[src/rtl/acc_cpu_controller.sv]
// Fetch/decode/execute sequencer for the 32-bit accumulator CPU.
// Owns PC, IR, MBR and AC; RAM and ALU controls are Moore decodes of the state register.
module acc_cpu_controller #(
    parameter int                    ADDR_WIDTH = 28,
    parameter int                    DATA_WIDTH = 32,
    parameter logic [ADDR_WIDTH-1:0] RESET_PC   = 'h100
) (
    input  logic                  clk,
    input  logic                  reset,
    input  logic                  run,
    output logic [ADDR_WIDTH-1:0] mem_addr,
    output logic [DATA_WIDTH-1:0] mem_wdata,
    input  logic [DATA_WIDTH-1:0] mem_rdata,
    output logic                  mem_cs,
    output logic                  mem_we,
    output logic                  mem_oe,
    output logic [DATA_WIDTH-1:0] alu_left,
    output logic [DATA_WIDTH-1:0] alu_right,
    output logic [3:0]            alu_control,
    input  logic [DATA_WIDTH-1:0] alu_out,
    output logic [ADDR_WIDTH-1:0] pc,
    output logic [DATA_WIDTH-1:0] ac,
    output logic [DATA_WIDTH-1:0] ir,
    output logic                  halted
);

    typedef enum logic [3:0] {
        S_IDLE,
        S_FETCH,
        S_FETCH_RD,
        S_DECODE,
        S_MEM_RD,
        S_MEM_LATCH,
        S_WB,
        S_STORE,
        S_EXEC,
        S_HALT
    } ctrlState_e;

    localparam logic [3:0] OP_ADD   = 4'h0;
    localparam logic [3:0] OP_HALT  = 4'h1;
    localparam logic [3:0] OP_LOAD  = 4'h2;
    localparam logic [3:0] OP_STORE = 4'h3;
    localparam logic [3:0] OP_CLEAR = 4'h4;
    localparam logic [3:0] OP_SKIP  = 4'h5;
    localparam logic [3:0] OP_JUMP  = 4'h6;
    localparam logic [3:0] OP_ADDI  = 4'h7;
    localparam logic [3:0] ALU_ADD  = 4'b0010;

    ctrlState_e            r_state;
    ctrlState_e            w_stateNext;
    logic [ADDR_WIDTH-1:0] r_pc;
    logic [DATA_WIDTH-1:0] r_ac;
    logic [DATA_WIDTH-1:0] r_ir;
    logic [DATA_WIDTH-1:0] r_mbr;
    logic [3:0]            w_opcode;
    logic [ADDR_WIDTH-1:0] w_operand;
    logic [DATA_WIDTH-1:0] w_immediate;
    logic [ADDR_WIDTH-1:0] w_pcInc;
    logic                  w_acZero;
    logic                  w_acNeg;
    logic                  w_skipTaken;

    assign w_opcode    = r_ir[DATA_WIDTH-1 -: 4];
    assign w_operand   = r_ir[ADDR_WIDTH-1:0];
    assign w_immediate = {{(DATA_WIDTH-8){1'b0}}, r_ir[DATA_WIDTH-5 -: 8]};
    assign w_pcInc     = r_pc + ADDR_WIDTH'(1);
    assign w_acZero    = (r_ac == '0);
    assign w_acNeg     = r_ac[DATA_WIDTH-1];

    // Only codes 010, 000 and 100 can skip; every other code falls through.
    always_comb begin
        w_skipTaken = 1'b0;
        case (r_ir[2:0])
            3'b010:  w_skipTaken = w_acZero;
            3'b000:  w_skipTaken = w_acNeg;
            3'b100:  w_skipTaken = !w_acNeg && !w_acZero;
            default: w_skipTaken = 1'b0;
        endcase
    end

    always_ff @(posedge clk or posedge reset) begin
        if (reset) begin
            r_state <= S_IDLE;
        end else begin
            r_state <= w_stateNext;
        end
    end

    always_comb begin
        w_stateNext = r_state;
        case (r_state)
            S_IDLE:      if (run) w_stateNext = S_FETCH;
            S_FETCH:     w_stateNext = S_FETCH_RD;
            S_FETCH_RD:  w_stateNext = S_DECODE;
            S_DECODE: begin
                case (w_opcode)
                    OP_ADD, OP_LOAD: w_stateNext = S_MEM_RD;
                    OP_STORE:        w_stateNext = S_STORE;
                    OP_HALT:         w_stateNext = S_HALT;
                    default:         w_stateNext = S_EXEC;
                endcase
            end
            S_MEM_RD:    w_stateNext = S_MEM_LATCH;
            S_MEM_LATCH: w_stateNext = S_WB;
            S_WB, S_STORE, S_EXEC: w_stateNext = run ? S_FETCH : S_IDLE;
            S_HALT:      w_stateNext = S_HALT;
            default:     w_stateNext = S_IDLE;
        endcase
    end

    // Bus and ALU drive depends on state and held registers only, so reset silences it at once.
    always_comb begin
        mem_addr    = '0;
        mem_wdata   = '0;
        mem_cs      = 1'b0;
        mem_we      = 1'b0;
        mem_oe      = 1'b0;
        alu_left    = '0;
        alu_right   = '0;
        alu_control = 4'b0000;
        case (r_state)
            S_FETCH, S_FETCH_RD: begin
                mem_addr = r_pc;
                mem_cs   = 1'b1;
                mem_oe   = 1'b1;
            end
            S_MEM_RD, S_MEM_LATCH: begin
                mem_addr = w_operand;
                mem_cs   = 1'b1;
                mem_oe   = 1'b1;
            end
            S_STORE: begin
                mem_addr  = w_operand;
                mem_wdata = r_ac;
                mem_cs    = 1'b1;
                mem_we    = 1'b1;
            end
            S_WB: begin
                if (w_opcode == OP_ADD) begin
                    alu_left    = r_ac;
                    alu_right   = r_mbr;
                    alu_control = ALU_ADD;
                end
            end
            S_EXEC: begin
                if (w_opcode == OP_ADDI) begin
                    alu_left    = r_ac;
                    alu_right   = w_immediate;
                    alu_control = ALU_ADD;
                end
            end
            default: ;
        endcase
    end

    always_ff @(posedge clk or posedge reset) begin
        if (reset) begin
            r_pc  <= RESET_PC;
            r_ac  <= '0;
            r_ir  <= '0;
            r_mbr <= '0;
        end else begin
            case (r_state)
                S_FETCH_RD: begin
                    r_ir <= mem_rdata;
                    r_pc <= w_pcInc;
                end
                S_MEM_LATCH: r_mbr <= mem_rdata;
                S_WB: begin
                    if (w_opcode == OP_ADD) r_ac <= alu_out;
                    else                    r_ac <= r_mbr;
                end
                S_EXEC: begin
                    case (w_opcode)
                        OP_CLEAR: r_ac <= '0;
                        OP_SKIP:  if (w_skipTaken) r_pc <= w_pcInc;
                        OP_JUMP:  r_pc <= w_operand;
                        OP_ADDI:  r_ac <= alu_out;
                        default: ;
                    endcase
                end
                default: ;
            endcase
        end
    end

    assign pc     = r_pc;
    assign ac     = r_ac;
    assign ir     = r_ir;
    assign halted = (r_state == S_HALT);

endmodule

[config.mk]
export PLATFORM = ihp-sg13g2
export DESIGN_NAME = acc_cpu_controller
export DESIGN_NICKNAME = d
export VERILOG_FILES = /design/src/rtl/acc_cpu_controller.sv
export SDC_FILE = /design/constraint.sdc
export NUM_CORES = 1
export LEC_CHECK = 0
export ABC_AREA = 1
export BUFFER_PORTS_ARGS = -buffer_cell sg13g2_buf_2
export CAP_MARGIN = 20
export CORE_AREA = 18 18 226 229
export CTS_CLUSTER_SIZE = 6
export DETAILED_ROUTE_END_ITERATION = 8
export DIE_AREA = 0 0 244 247
export GPL_ROUTABILITY_DRIVEN = 0
export PLACE_DENSITY_LB_ADDON = 0.2
export SLEW_MARGIN = 20
export SYNTH_ARGS = -nofsm -noshare
export SYNTH_HDL_FRONTEND = slang
export SYNTH_SLANG_ARGS = --single-unit
[constraint.sdc]
create_clock -name clk -period 2.6 [get_ports clk]
set_input_delay 0.26 -clock clk [delete_from_list [all_inputs] [get_ports clk]]
set_output_delay 0.26 -clock clk [all_outputs]
set_load 0.02 [all_outputs]
[ihp-sg13g2_excerpts/config.mk]
# Some lines of ihp-sg13g2/config.mk
# A value set with ?= is a default, which the design's own settings replace.
export DONT_USE_CELLS += \
sg13g2_lgcp_1 \
sg13g2_sighold \
sg13g2_slgcp_1 \
sg13g2_dfrbp_2
export IO_PLACER_V ?= Metal2
export IO_PLACER_H ?= Metal3
export MIN_ROUTING_LAYER    ?= Metal2
export MAX_ROUTING_LAYER    ?= Metal5
[ihp-sg13g2_excerpts/tech.lef]
# Some lines of ihp-sg13g2/lef/sg13g2_tech.lef
LAYER Metal1
  TYPE ROUTING ;
  DIRECTION HORIZONTAL ;
  PITCH 0.42 ;
  WIDTH 0.16 ;
END Metal1
LAYER Metal2
  TYPE ROUTING ;
  DIRECTION VERTICAL ;
  PITCH 0.48 ;
  WIDTH 0.20 ;
END Metal2
LAYER Metal3
  TYPE ROUTING ;
  DIRECTION HORIZONTAL ;
  PITCH 0.42 ;
  WIDTH 0.20 ;
END Metal3
LAYER Metal4
  TYPE ROUTING ;
  DIRECTION VERTICAL ;
  PITCH 0.48 ;
  WIDTH 0.20 ;
END Metal4
LAYER Metal5
  TYPE ROUTING ;
  DIRECTION HORIZONTAL ;
  PITCH 0.42 ;
  WIDTH 0.20 ;
END Metal5
# Some lines of ihp-sg13g2/lef/sg13g2_stdcell.lef
SITE CoreSite
  CLASS CORE ;
  SIZE 0.48 BY 3.78 ;
END CoreSite
[ihp-sg13g2_excerpts/setRC.tcl]
# Some lines of ihp-sg13g2/setRC.tcl
# Resistance in kohm and capacitance in pF, per um of wire. Final timing uses extracted values instead.
set_layer_rc -layer Metal2 -resistance 2.53519E-03 -capacitance 1.69121E-04
set_layer_rc -layer Metal3 -resistance 1.54329E-03 -capacitance 1.82832E-04
set_layer_rc -layer Metal4 -resistance 6.31424E-04 -capacitance 1.66454E-04
set_layer_rc -layer Metal5 -resistance 6.84051E-04 -capacitance 8.57431E-05
set_wire_rc -signal -resistance 2.07259E-03 -capacitance 1.73072E-04
set_wire_rc -clock -resistance 2.48603E-03 -capacitance 1.44812E-04
[ihp-sg13g2_excerpts/cells.lib]
/* Excerpt of the cell library that the flow read, with its values unchanged. It holds, for a
   selection of cell families, the type with the most total area after synthesis of run 1. It also
   covers part of the worst setup path after synthesis of run 1. Some of that path's arcs have their
   delay table, with only the index points near the path's slews and loads. Other cells, attributes
   and tables are omitted. */
/* ihp-sg13g2/lib/sg13g2_stdcell_typ_1p20V_25C.lib */
library (sg13g2_stdcell_typ_1p20V_25C) {
  delay_model : table_lookup;
  capacitive_load_unit (1,pf);
  leakage_power_unit : "1pW";
  time_unit : "1ns";
  voltage_unit : "1V";
  nom_temperature : 25;
  nom_voltage : 1.2;
  operating_conditions (sg13g2_stdcell_typ_1p20V_25C) {
    process : 1;
    temperature : 25;
    voltage : 1.2;
  }
  lu_table_template (TIMING_DELAY_7x7ds1) {
    variable_1 : input_net_transition;
    variable_2 : total_output_net_capacitance;
  }
  cell (sg13g2_dfrbpq_1) {
    area : 48.9888;
    cell_leakage_power : 510.516;
    pin (Q) {
      direction : "output";
      function : "IQ";
      max_capacitance : 0.3;
      timing () {
        related_pin : "CLK";
        timing_sense : non_unate;
        timing_type : rising_edge;
        cell_rise (TIMING_DELAY_7x7ds1) {
          index_1 ("0.0186, 0.0966, 0.174");
          index_2 ("0.001, 0.0234, 0.039");
          values ( \
            "0.156312, 0.221556, 0.264872", \
            "0.193883, 0.259702, 0.303134", \
            "0.219552, 0.28525, 0.328671" \
          );
        }
      }
    }
    pin (CLK) {
      direction : "input";
      capacitance : 0.00276968;
    }
    pin (D) {
      direction : "input";
      capacitance : 0.00141962;
    }
    pin (RESET_B) {
      direction : "input";
      capacitance : 0.00508666;
    }
    ff (IQ,IQN) {
      clear : "RESET_B'";
      clocked_on : "CLK";
      next_state : "D";
    }
  }
  cell (sg13g2_nand2_2) {
    area : 10.8864;
    pin (Y) {
      direction : "output";
      function : "!(A*B)";
      max_capacitance : 0.6;
      timing () {
        related_pin : "A";
        timing_sense : negative_unate;
        timing_type : combinational;
        cell_rise (TIMING_DELAY_7x7ds1) {
          index_1 ("0.0186, 0.0966, 0.174");
          index_2 ("0.001, 0.0468, 0.078");
          values ( \
            "0.0204448, 0.0866931, 0.130066", \
            "0.0389719, 0.129352, 0.17423", \
            "0.0479238, 0.162963, 0.213153" \
          );
        }
        cell_fall (TIMING_DELAY_7x7ds1) {
          index_1 ("0.0186, 0.0966, 0.174");
          index_2 ("0.001, 0.0468");
          values ( \
            "0.027759, 0.128487", \
            "0.0486642, 0.169885", \
            "0.0604594, 0.205843" \
          );
        }
      }
      timing () {
        related_pin : "B";
        timing_sense : negative_unate;
        timing_type : combinational;
        cell_fall (TIMING_DELAY_7x7ds1) {
          index_1 ("0.0966, 0.174");
          index_2 ("0.001, 0.0468");
          values ( \
            "0.0573555, 0.170153", \
            "0.0707263, 0.201703" \
          );
        }
      }
    }
    pin (A) {
      direction : "input";
      capacitance : 0.00559162;
    }
    pin (B) {
      direction : "input";
      capacitance : 0.00571313;
    }
  }
  cell (sg13g2_nand3_1) {
    area : 9.072;
    pin (Y) {
      direction : "output";
      function : "!(A*B*C)";
      max_capacitance : 0.3;
      timing () {
        related_pin : "A";
        timing_sense : negative_unate;
        timing_type : combinational;
        cell_fall (TIMING_DELAY_7x7ds1) {
          index_1 ("0.0186, 0.0966, 0.174, 0.3294");
          index_2 ("0.001, 0.0234");
          values ( \
            "0.0439296, 0.180243", \
            "0.0694206, 0.217081", \
            "0.0856332, 0.252329", \
            "0.108146, 0.311207" \
          );
        }
      }
    }
    pin (A) {
      direction : "input";
      capacitance : 0.00287977;
    }
    pin (B) {
      direction : "input";
      capacitance : 0.00300949;
    }
    pin (C) {
      direction : "input";
      capacitance : 0.00297917;
    }
  }
  cell (sg13g2_nand4_1) {
    area : 10.8864;
    pin (Y) {
      direction : "output";
      function : "!(A*B*C*D)";
      max_capacitance : 0.3;
      timing () {
        related_pin : "A";
        timing_sense : negative_unate;
        timing_type : combinational;
        cell_fall (TIMING_DELAY_7x7ds1) {
          index_1 ("0.0186, 0.0966, 0.174, 0.3294");
          index_2 ("0.001, 0.0234, 0.039");
          values ( \
            "0.0571422, 0.23621, 0.358715", \
            "0.0832838, 0.269501, 0.392465", \
            "0.101703, 0.302745, 0.426483", \
            "0.128065, 0.362824, 0.492718" \
          );
        }
      }
    }
    pin (A) {
      direction : "input";
      capacitance : 0.00287103;
    }
    pin (B) {
      direction : "input";
      capacitance : 0.00301034;
    }
    pin (C) {
      direction : "input";
      capacitance : 0.00302907;
    }
    pin (D) {
      direction : "input";
      capacitance : 0.00299934;
    }
  }
  cell (sg13g2_nor2_1) {
    area : 7.2576;
    cell_leakage_power : 82.9235;
    pin (Y) {
      direction : "output";
      function : "!(A+B)";
      max_capacitance : 0.3;
    }
    pin (A) {
      direction : "input";
      capacitance : 0.00304068;
    }
    pin (B) {
      direction : "input";
      capacitance : 0.00291906;
    }
  }
  cell (sg13g2_nor3_2) {
    area : 16.3296;
    pin (Y) {
      direction : "output";
      function : "!(A+B+C)";
      max_capacitance : 0.6;
      timing () {
        related_pin : "C";
        timing_sense : negative_unate;
        timing_type : combinational;
        cell_rise (TIMING_DELAY_7x7ds1) {
          index_1 ("0.0186, 0.0966, 0.174, 0.3294");
          index_2 ("0.001, 0.0468, 0.078");
          values ( \
            "0.0462979, 0.253526, 0.390759", \
            "0.0695274, 0.282839, 0.420789", \
            "0.0837911, 0.313448, 0.451341", \
            "0.103388, 0.372808, 0.514885" \
          );
        }
      }
    }
    pin (A) {
      direction : "input";
      capacitance : 0.00575969;
    }
    pin (B) {
      direction : "input";
      capacitance : 0.0057518;
    }
    pin (C) {
      direction : "input";
      capacitance : 0.00557185;
    }
  }
  cell (sg13g2_o21ai_1) {
    area : 9.072;
    cell_leakage_power : 126.64;
    pin (Y) {
      direction : "output";
      function : "!((A1+A2)*B1)";
      max_capacitance : 0.3;
    }
    pin (A1) {
      direction : "input";
      capacitance : 0.00337155;
    }
    pin (A2) {
      direction : "input";
      capacitance : 0.0033406;
    }
    pin (B1) {
      direction : "input";
      capacitance : 0.00320963;
    }
  }
}
# Use of the excerpt's cells after synthesis of run 1
# cell n total_area_um2
set synth_cell_usage {}
lappend synth_cell_usage {dfrbpq_1 128 6270.6}
lappend synth_cell_usage {o21ai_1 110 997.9}
lappend synth_cell_usage {nor2_1 134 972.5}
lappend synth_cell_usage {nand3_1 11 99.8}
lappend synth_cell_usage {nand4_1 9 98.0}
lappend synth_cell_usage {nor3_2 5 81.6}
lappend synth_cell_usage {nand2_2 5 54.4}
lappend synth_cell_usage {{other types (19)} 473 3815.2}
lappend synth_cell_usage {{all cells} 875 12390.1}

# Cell delays on the worst setup path before layout of run 1
# No wires, ideal clock.
dict set report synth_path_start {
  kind {reg2reg}
  launch_clock_arrival_ns 0.0000
}
# cell arc edge_in_out in_slew_ns output_load_pF cell_delay_ns out_arrival_ns
set synth_path_arcs {}
lappend synth_path_arcs {dfrbpq_1 {CLK -> Q} {rise -> rise} 0.0000 0.0289 0.2276 0.2276}
lappend synth_path_arcs {nand2_2 {B -> Y} {rise -> fall} 0.1250 0.0140 0.0962 0.3238}
lappend synth_path_arcs {nor3_2 {C -> Y} {fall -> rise} 0.0700 0.0058 0.0838 0.4076}
lappend synth_path_arcs {nand4_1 {A -> Y} {rise -> fall} 0.0804 0.0112 0.1624 0.5700}
lappend synth_path_arcs {nor3_2 {C -> Y} {fall -> rise} 0.1641 0.0094 0.1235 0.6935}
lappend synth_path_arcs {nand4_1 {A -> Y} {rise -> fall} 0.1146 0.0112 0.1743 0.8679}
lappend synth_path_arcs {nor3_2 {C -> Y} {fall -> rise} 0.1668 0.0058 0.1065 0.9743}
lappend synth_path_arcs {nand4_1 {A -> Y} {rise -> fall} 0.0950 0.0147 0.1966 1.1710}
lappend synth_path_arcs {nor3_2 {C -> Y} {fall -> rise} 0.1987 0.0109 0.1381 1.3091}
lappend synth_path_arcs {nand3_1 {A -> Y} {rise -> fall} 0.1283 0.0163 0.1822 1.4913}
lappend synth_path_arcs {nor3_2 {C -> Y} {fall -> rise} 0.1662 0.0173 0.1634 1.6547}
lappend synth_path_arcs {nand2_2 {A -> Y} {rise -> fall} 0.1597 0.0055 0.0721 1.7268}
lappend synth_path_arcs {nand2_2 {A -> Y} {fall -> rise} 0.0527 0.0029 0.0318 1.7586}
lappend synth_path_arcs {nand3_1 {A -> Y} {rise -> fall} 0.0358 0.0055 0.0774 1.8360}
lappend synth_path_arcs {nand2_2 {A -> Y} {fall -> rise} 0.0726 0.0057 0.0418 1.8777}
lappend synth_path_arcs {nand2_2 {A -> Y} {rise -> fall} 0.0337 0.0014 0.0328 1.9105}
dict set report synth_capture {
  arrival_time_ns 1.9105
  t_required_ns 2.4819
  path_slack_ns 0.5714
}

==> run metrics, run 1 <==
Commonest cells post-synth=inv_1 (143), nor2_1 (134), dfrbpq_1 (128), nand2_1 (114), o21ai_1 (110); fin crit share=0.876; slack of the critical path=about 320 ps; Post-route DRC=0; CP Class=register to register; # resized after CTS=0; largest family of logic cells by synthesized area=simple AND/OR/NAND/NOR gates; pin count of the biggest net entering global routing=17; setup TNS=0 ps; post-synthesis mux area share=0.0132; xor/xnor cell area share of the yosys netlist=0.00586; first-pass GRT wire length=between 50 and 60 mm; synth top area cells=dfrbpq_1 (51%), o21ai_1 (8.1%), nor2_1 (7.8%), nand2_1 (6.7%), inv_1 (6.3%); clk slew on worst S/H paths=20 ps; Hold Vio Cnt, Final=0; maxcap violations=0; Power Dens Cells=581 nW/um2; largest delay contributor family on the critical path=simple AND/OR/NAND/NOR gates; Min Clock Period, post-route=about 2300 ps; io pins=291; Synth Flop Type=dfrbpq_1; critical path's slowest cell=nand3_1; ratio of cells with drive above 1 in the final layout=0.284; # fillers=~2800; CP endpoint kind=register; status=finished with violations; Max Fanout on Critical Path=4; Initial DRC Count=~340; PortBufs=between 200 and 300; sequential share of the synthesized area=0.506; Buf+Inv Stages, Crit Path=0; cell taking the most area after synthesis=dfrbpq_1; Area growth syn-to-layout=36.3%; Die Height=roughly 250 um; # Taps=0; NumNets Final=1333; worst path cell trace=nand2_2 > nor3_2 > nand4_1 > nor3_2 > nand4_1 > nor3_2 > nand4_1 > nor3_2 > nand3_1 > nor3_2 > nand2_2 > nand2_2 > nand3_1 > nand2_2 > nand2_2; clock latency on the worst-skew pair=370 ps; H-Tree Level Count=5; clock sinks=128; Max transition margin=0.775; Reg area=roughly 6300 um2; Multi-input gate area=between 4000 and 5000 um2; CTS Root Cell=buf_8; die area=roughly 60000 um2; Simple-Gate Fraction of Synth Area=0.188; drt first pass iters=4; Die X=between 200 and 250 um; CTS tree=done; RSZ-0062 raised after global routing=false; top-count cell post-synth=inv_1; total core area=43100 um2; Placement Setup Slack=about 330 ps; synthesized area per cell=around 14 um2; Pins Over Slew Limit=0; P_leak=1.73 uW; Mapped Area=~12000 um2; GRT overflow=0; Worst Hold Class=input pin to register; Arr. time, crit path=2530 ps; vias=between 7000 and 8000; post-synth cell types=26; Least-Margin Pin Slew=approximately 560 ps; per-cell routed wire length=about 31 um; Peak VDD IR=between 8000 and 9000 uV; Synth Warn #=1; Post-CTS Hold Buffers=0; post-synthesis compound-gate area fraction=0.188; cells after synthesis=875; initial antenna violation count=0; row cnt=55; failing checks=max-fanout violations; Final Setup Violations=0; clock buffer depth=3; clock skew after layout=8.61 ps; number of synthesized register bits=about 130; fmax=about 440 MHz; DRT antenna net count=0; pins over their fanout limit=1; startpoint types=register; Via-to-Cell Ratio=5.64; routed wire length=~40 mm; Post-DP HPWL=roughly 34 mm; setup bufs post-CTS=0; cts bufs inserted=49; Antenna Cells=0; Synth top area share=0.506; GRT Util Overall=0.0858; Worst Path Required=~2900 ps; vias in the first global route=7507; max incr delay on CP=240 ps; Initial Utilization=0.287
## stage by stage
step                      area (um2)  hold WS, ps  utilization  power, uW  instances
after floorplan                12400          290            -       5870        877
after global placement         15400          306        0.357       7290       1215
after detailed placement       15400          304        0.357       7300       1215
after CTS                      16900         34.9        0.392       9890       1264
after global routing           16900         45.7        0.392      10400       1264
final                          16900         68.2        0.392       9810       1264
## layout make-up
type                       count  share of cell area
tie                            3             0.00129
sequential                   128               0.371
inverter                     145              0.0471
multi-input combinational    546               0.290
clock buffer                  49              0.0891
timing repair buffer         393               0.201
## worst min-delay path, cell delays in order
cell and delay [ps]:
buf_2 70, nand2_1 40, o21ai_1 40
## flip-flops by register name (all words and copies together) (netlist names)
name	count
ac	32
ir	32
r_mbr	32
pc	28
r_state	4
## cells in the final DEF (no fill, tap or decap)
cell type  count
buf_2        296
inv_1        142
nor2_1       134
dfrbpq_1     128
nand2_1      114
o21ai_1      110
buf_1         96
a21oi_1       80
a221oi_1      33
buf_8         33
buf_16        16
a22oi_1       12
nand3_1       11
nand4_1        9
mux2_1         9
nor4_1         7
nand2_2        5
nor3_2         5
nor3_1         5
xnor2_1        4
inv_2          3
tielo          3
nand3b_1       2
and2_1         2
and3_1         2
nor2b_1        1
xor2_1         1
buf_4          1
## power by group
part	internal, uW	switching (uW)
registers	3790	499
logic	1020	1930
clock network	1820	740
total	6630	3170
## metal layers
metal | routed length (um) | track usage | vias to the layer above | share of wire
Metal5 | 0 | 0 | - | 0
Metal4 | 611 | 0.000995 | 0 | 0.015
Metal3 | 19900 | 0.154 | 77 | 0.50
Metal2 | 19200 | 0.191 | 3314 | 0.48
Metal1 | - | - | 3742 | -
## cell families (layout without fill, tap and decap cells)
group	Yosys count	after routing
AO/OA/AOI/OAI	235	235
XOR/XNOR	5	5
buffers and inverters	200	587
flip-flops	128	128
multiplexers	9	9
other	1	3
AND/OR/NAND/NOR	297	297
## path summary, 6_finish.rpt
kind	end	cells after the start	from	slack, ps
max	pc[27]$_DFFE_PP0P_	15	pc[1]$_DFFE_PP0P_	320
max in group asynchronous	ir[12]$_DFFE_PP0P_	5	reset	1730
min reg2reg	pc[23]$_DFFE_PP0P_	2	pc[23]$_DFFE_PP0P_	310
max reg2reg	pc[27]$_DFFE_PP0P_	15	pc[1]$_DFFE_PP0P_	320
min in group asynchronous	pc[6]$_DFFE_PP0P_	2	reset	190
min	r_mbr[24]$_DFFE_PP0P_	3	mem_rdata[24]	70
(Power assumes the default switching activity.)
==> run 2, diff against run 1 <==
--- a/config.mk
+++ b/config.mk
@@ -13,6 +13,7 @@
 export DETAILED_ROUTE_END_ITERATION = 8
 export DIE_AREA = 0 0 244 247
 export GPL_ROUTABILITY_DRIVEN = 0
+export GPL_TIMING_DRIVEN = 0
 export PLACE_DENSITY_LB_ADDON = 0.2
 export SLEW_MARGIN = 20
 export SYNTH_ARGS = -nofsm -noshare
==> run metrics, run 2 (synthesis gave the netlist of run 1 again) <==
status=finished with violations; failing checks=max-fanout violations; Power Dens Cells=between 500 and 600 nW/um2; Post-route DRC=0; startpoint types=register; setup TNS=0 ps; clock buffer depth=3; routed wire length=roughly 45 mm; part of the power in registers=0.426; combinational power share=0.315; Min Clock Period, post-route=2350 ps; ratio of cells with drive above 1 in the final layout=0.276; DRT antenna net count=0; Least-Margin Pin Slew=292 ps; vias in the first global route=7873; switching share of power=0.334; worst path cell trace=nor2_1 > nand2_1 > nor2_1 > buf_1 > inv_1 > nand2_1 > inv_2 > buf_1 > buf_1 > nor2_1 > buf_2; Initial DRC Count=487; maxcap violations=0; per-cell routed wire length=roughly 35 um; vias=between 7000 and 8000; Arr. time, crit path=about 2100 ps; Hold Vio Cnt, Final=0; Post-DP HPWL=~38 mm; io pins=between 200 and 300; initial antenna violation count=0; first-pass GRT wire length=between 60 and 70 mm; CTS tree=done; drt first pass iters=5; Die X=about 240 um; total internal power=between 6000 and 7000 uW; clock sinks=around 130; CTS Root Cell=buf_8; P_leak=around 1.7 uW; H-Tree Level Count=5; max incr delay on CP=about 230 ps; Worst Hold Class=input pin to register; Final Setup Violations=0; CP endpoint kind=output port; clock latency on the worst-skew pair=approximately 370 ps; die area=between 60000 and 70000 um2; Placement Setup Slack=~2.0 ps; Area growth syn-to-layout=38.4%; total core area=around 43000 um2; PortBufs=287; RSZ-0062 raised after global routing=false; Max Fanout on Critical Path=8; cts bufs inserted=49; CP Class=register to output port; slack of the critical path=247 ps; NumNets Final=about 1400; critical path's slowest cell=dfrbpq_1; total power=between 9000 and 10000 uW; Via-to-Cell Ratio=approximately 5.9; Initial Utilization=0.287; most frequent cells in the layout=buf_2 (289), inv_1 (141), nor2_1 (134); GRT overflow=0; Post-CTS Hold Buffers=0; Switching Power=between 3000 and 4000 uW; Pins Over Slew Limit=0; # Taps=0; clock share of power=0.259; row cnt=55; Die Height=approximately 250 um; Peak VDD IR=about 9400 uV; fin crit share=0.905; GRT Util Overall=0.0966; pins over their fanout limit=1; Worst Path Required=approximately 2300 ps; Max transition margin=0.884; Antenna Cells=0; clk slew on worst S/H paths=roughly 30 ps; # fillers=2812; pin count of the biggest net entering global routing=17; fmax=around 420 MHz; clock skew after layout=slightly above 9 ps; most common cell after layout, fill and taps aside=buf_2
-- run 2: cell count changes in the layout (fill, tap and decap cells not counted) --
cell	before	now
buf_2	296	289
buf_4	1	2
buf_8	33	34
nor4_2	0	1
nor3_2	5	6
nor3_1	5	4
buf_1	96	132
inv_1	142	141
nor4_1	7	6
inv_2	3	4
-- run 2: critical path: cells and delay by family, from the launching register on --
family        cells  cell delay [ps]
flops             1              230
simple gates      5              560
buf+inv           6              920
-- run 2: power by group through the flow --
| stage | clock, uW | combinational (uW) | sequential, uW |
|---|---|---|---|
| 2_1_floorplan | 0 | 1410 | 4460 |
| 3_3_place_gp | 0 | 3010 | 4290 |
| 3_5_place_dp | 0 | 3170 | 4280 |
| 4_1_cts | 2600 | 3190 | 4270 |
| 5_1_grt | 2700 | 3470 | 4350 |
| 6_report | 2580 | 3150 | 4260 |
-- run 2: per-layer routing --
layer / track usage / wire length (um)
Metal3: 0.165 / 21600
Metal4: 0.00156 / 1360
Metal5: 0 / 0
Metal2: 0.225 / 22400
-- run 2: final cells by class --
class	instances	area [um2]	area share
Tie cell	3	21.8	0.00127
Sequential cell	128	6270	0.366
Timing Repair Buffer	369	3220	0.188
Buffer	55	417	0.0243
Clock buffer	49	1500	0.0877
Multi-Input combinational cell	546	4920	0.287
Inverter	145	797	0.0465
-- run 2: per-stage QoR --
| stage | instance area [um2] | util | hold slack, ps | std cells |
|---|---|---|---|---|
| global route | 17100 | 0.398 | 52.6 | 1295 |
| finish | 17100 | 0.398 | 71.2 | 1295 |
| global placement | 15000 | 0.348 | 305 | 1164 |
| floorplan | 12400 | - | 290 | 877 |
| CTS | 17100 | 0.396 | 43.4 | 1286 |
| detailed placement | 15500 | 0.360 | 293 | 1237 |
-- run 2: path summary, 6_finish.rpt --
check                      depth (start not counted)                    from                     to  slack (ps)
min in group asynchronous                          3                   reset      ir[2]$_DFFE_PP0P_         350
setup reg to reg                                  13  r_state[0]$_DFFE_PP0P_     pc[16]$_DFFE_PP0P_         250
hold / removal                                     3           mem_rdata[27]  r_mbr[27]$_DFFE_PP0P_          70
hold reg to reg                                    2      pc[18]$_DFFE_PP0P_     pc[18]$_DFFE_PP0P_         310
setup / recovery                                  11      ir[28]$_DFFE_PP0P_           alu_left[15]         250
max in group asynchronous                          6                   reset     pc[12]$_DFFE_PP0P_        1490
-- run 2: what timing repair did --
action,CTS,global route
setup buffers,0,9
endpoints found under the setup margin,5,43
resized for setup,1,2
pin swaps,0,3
cloned,0,0
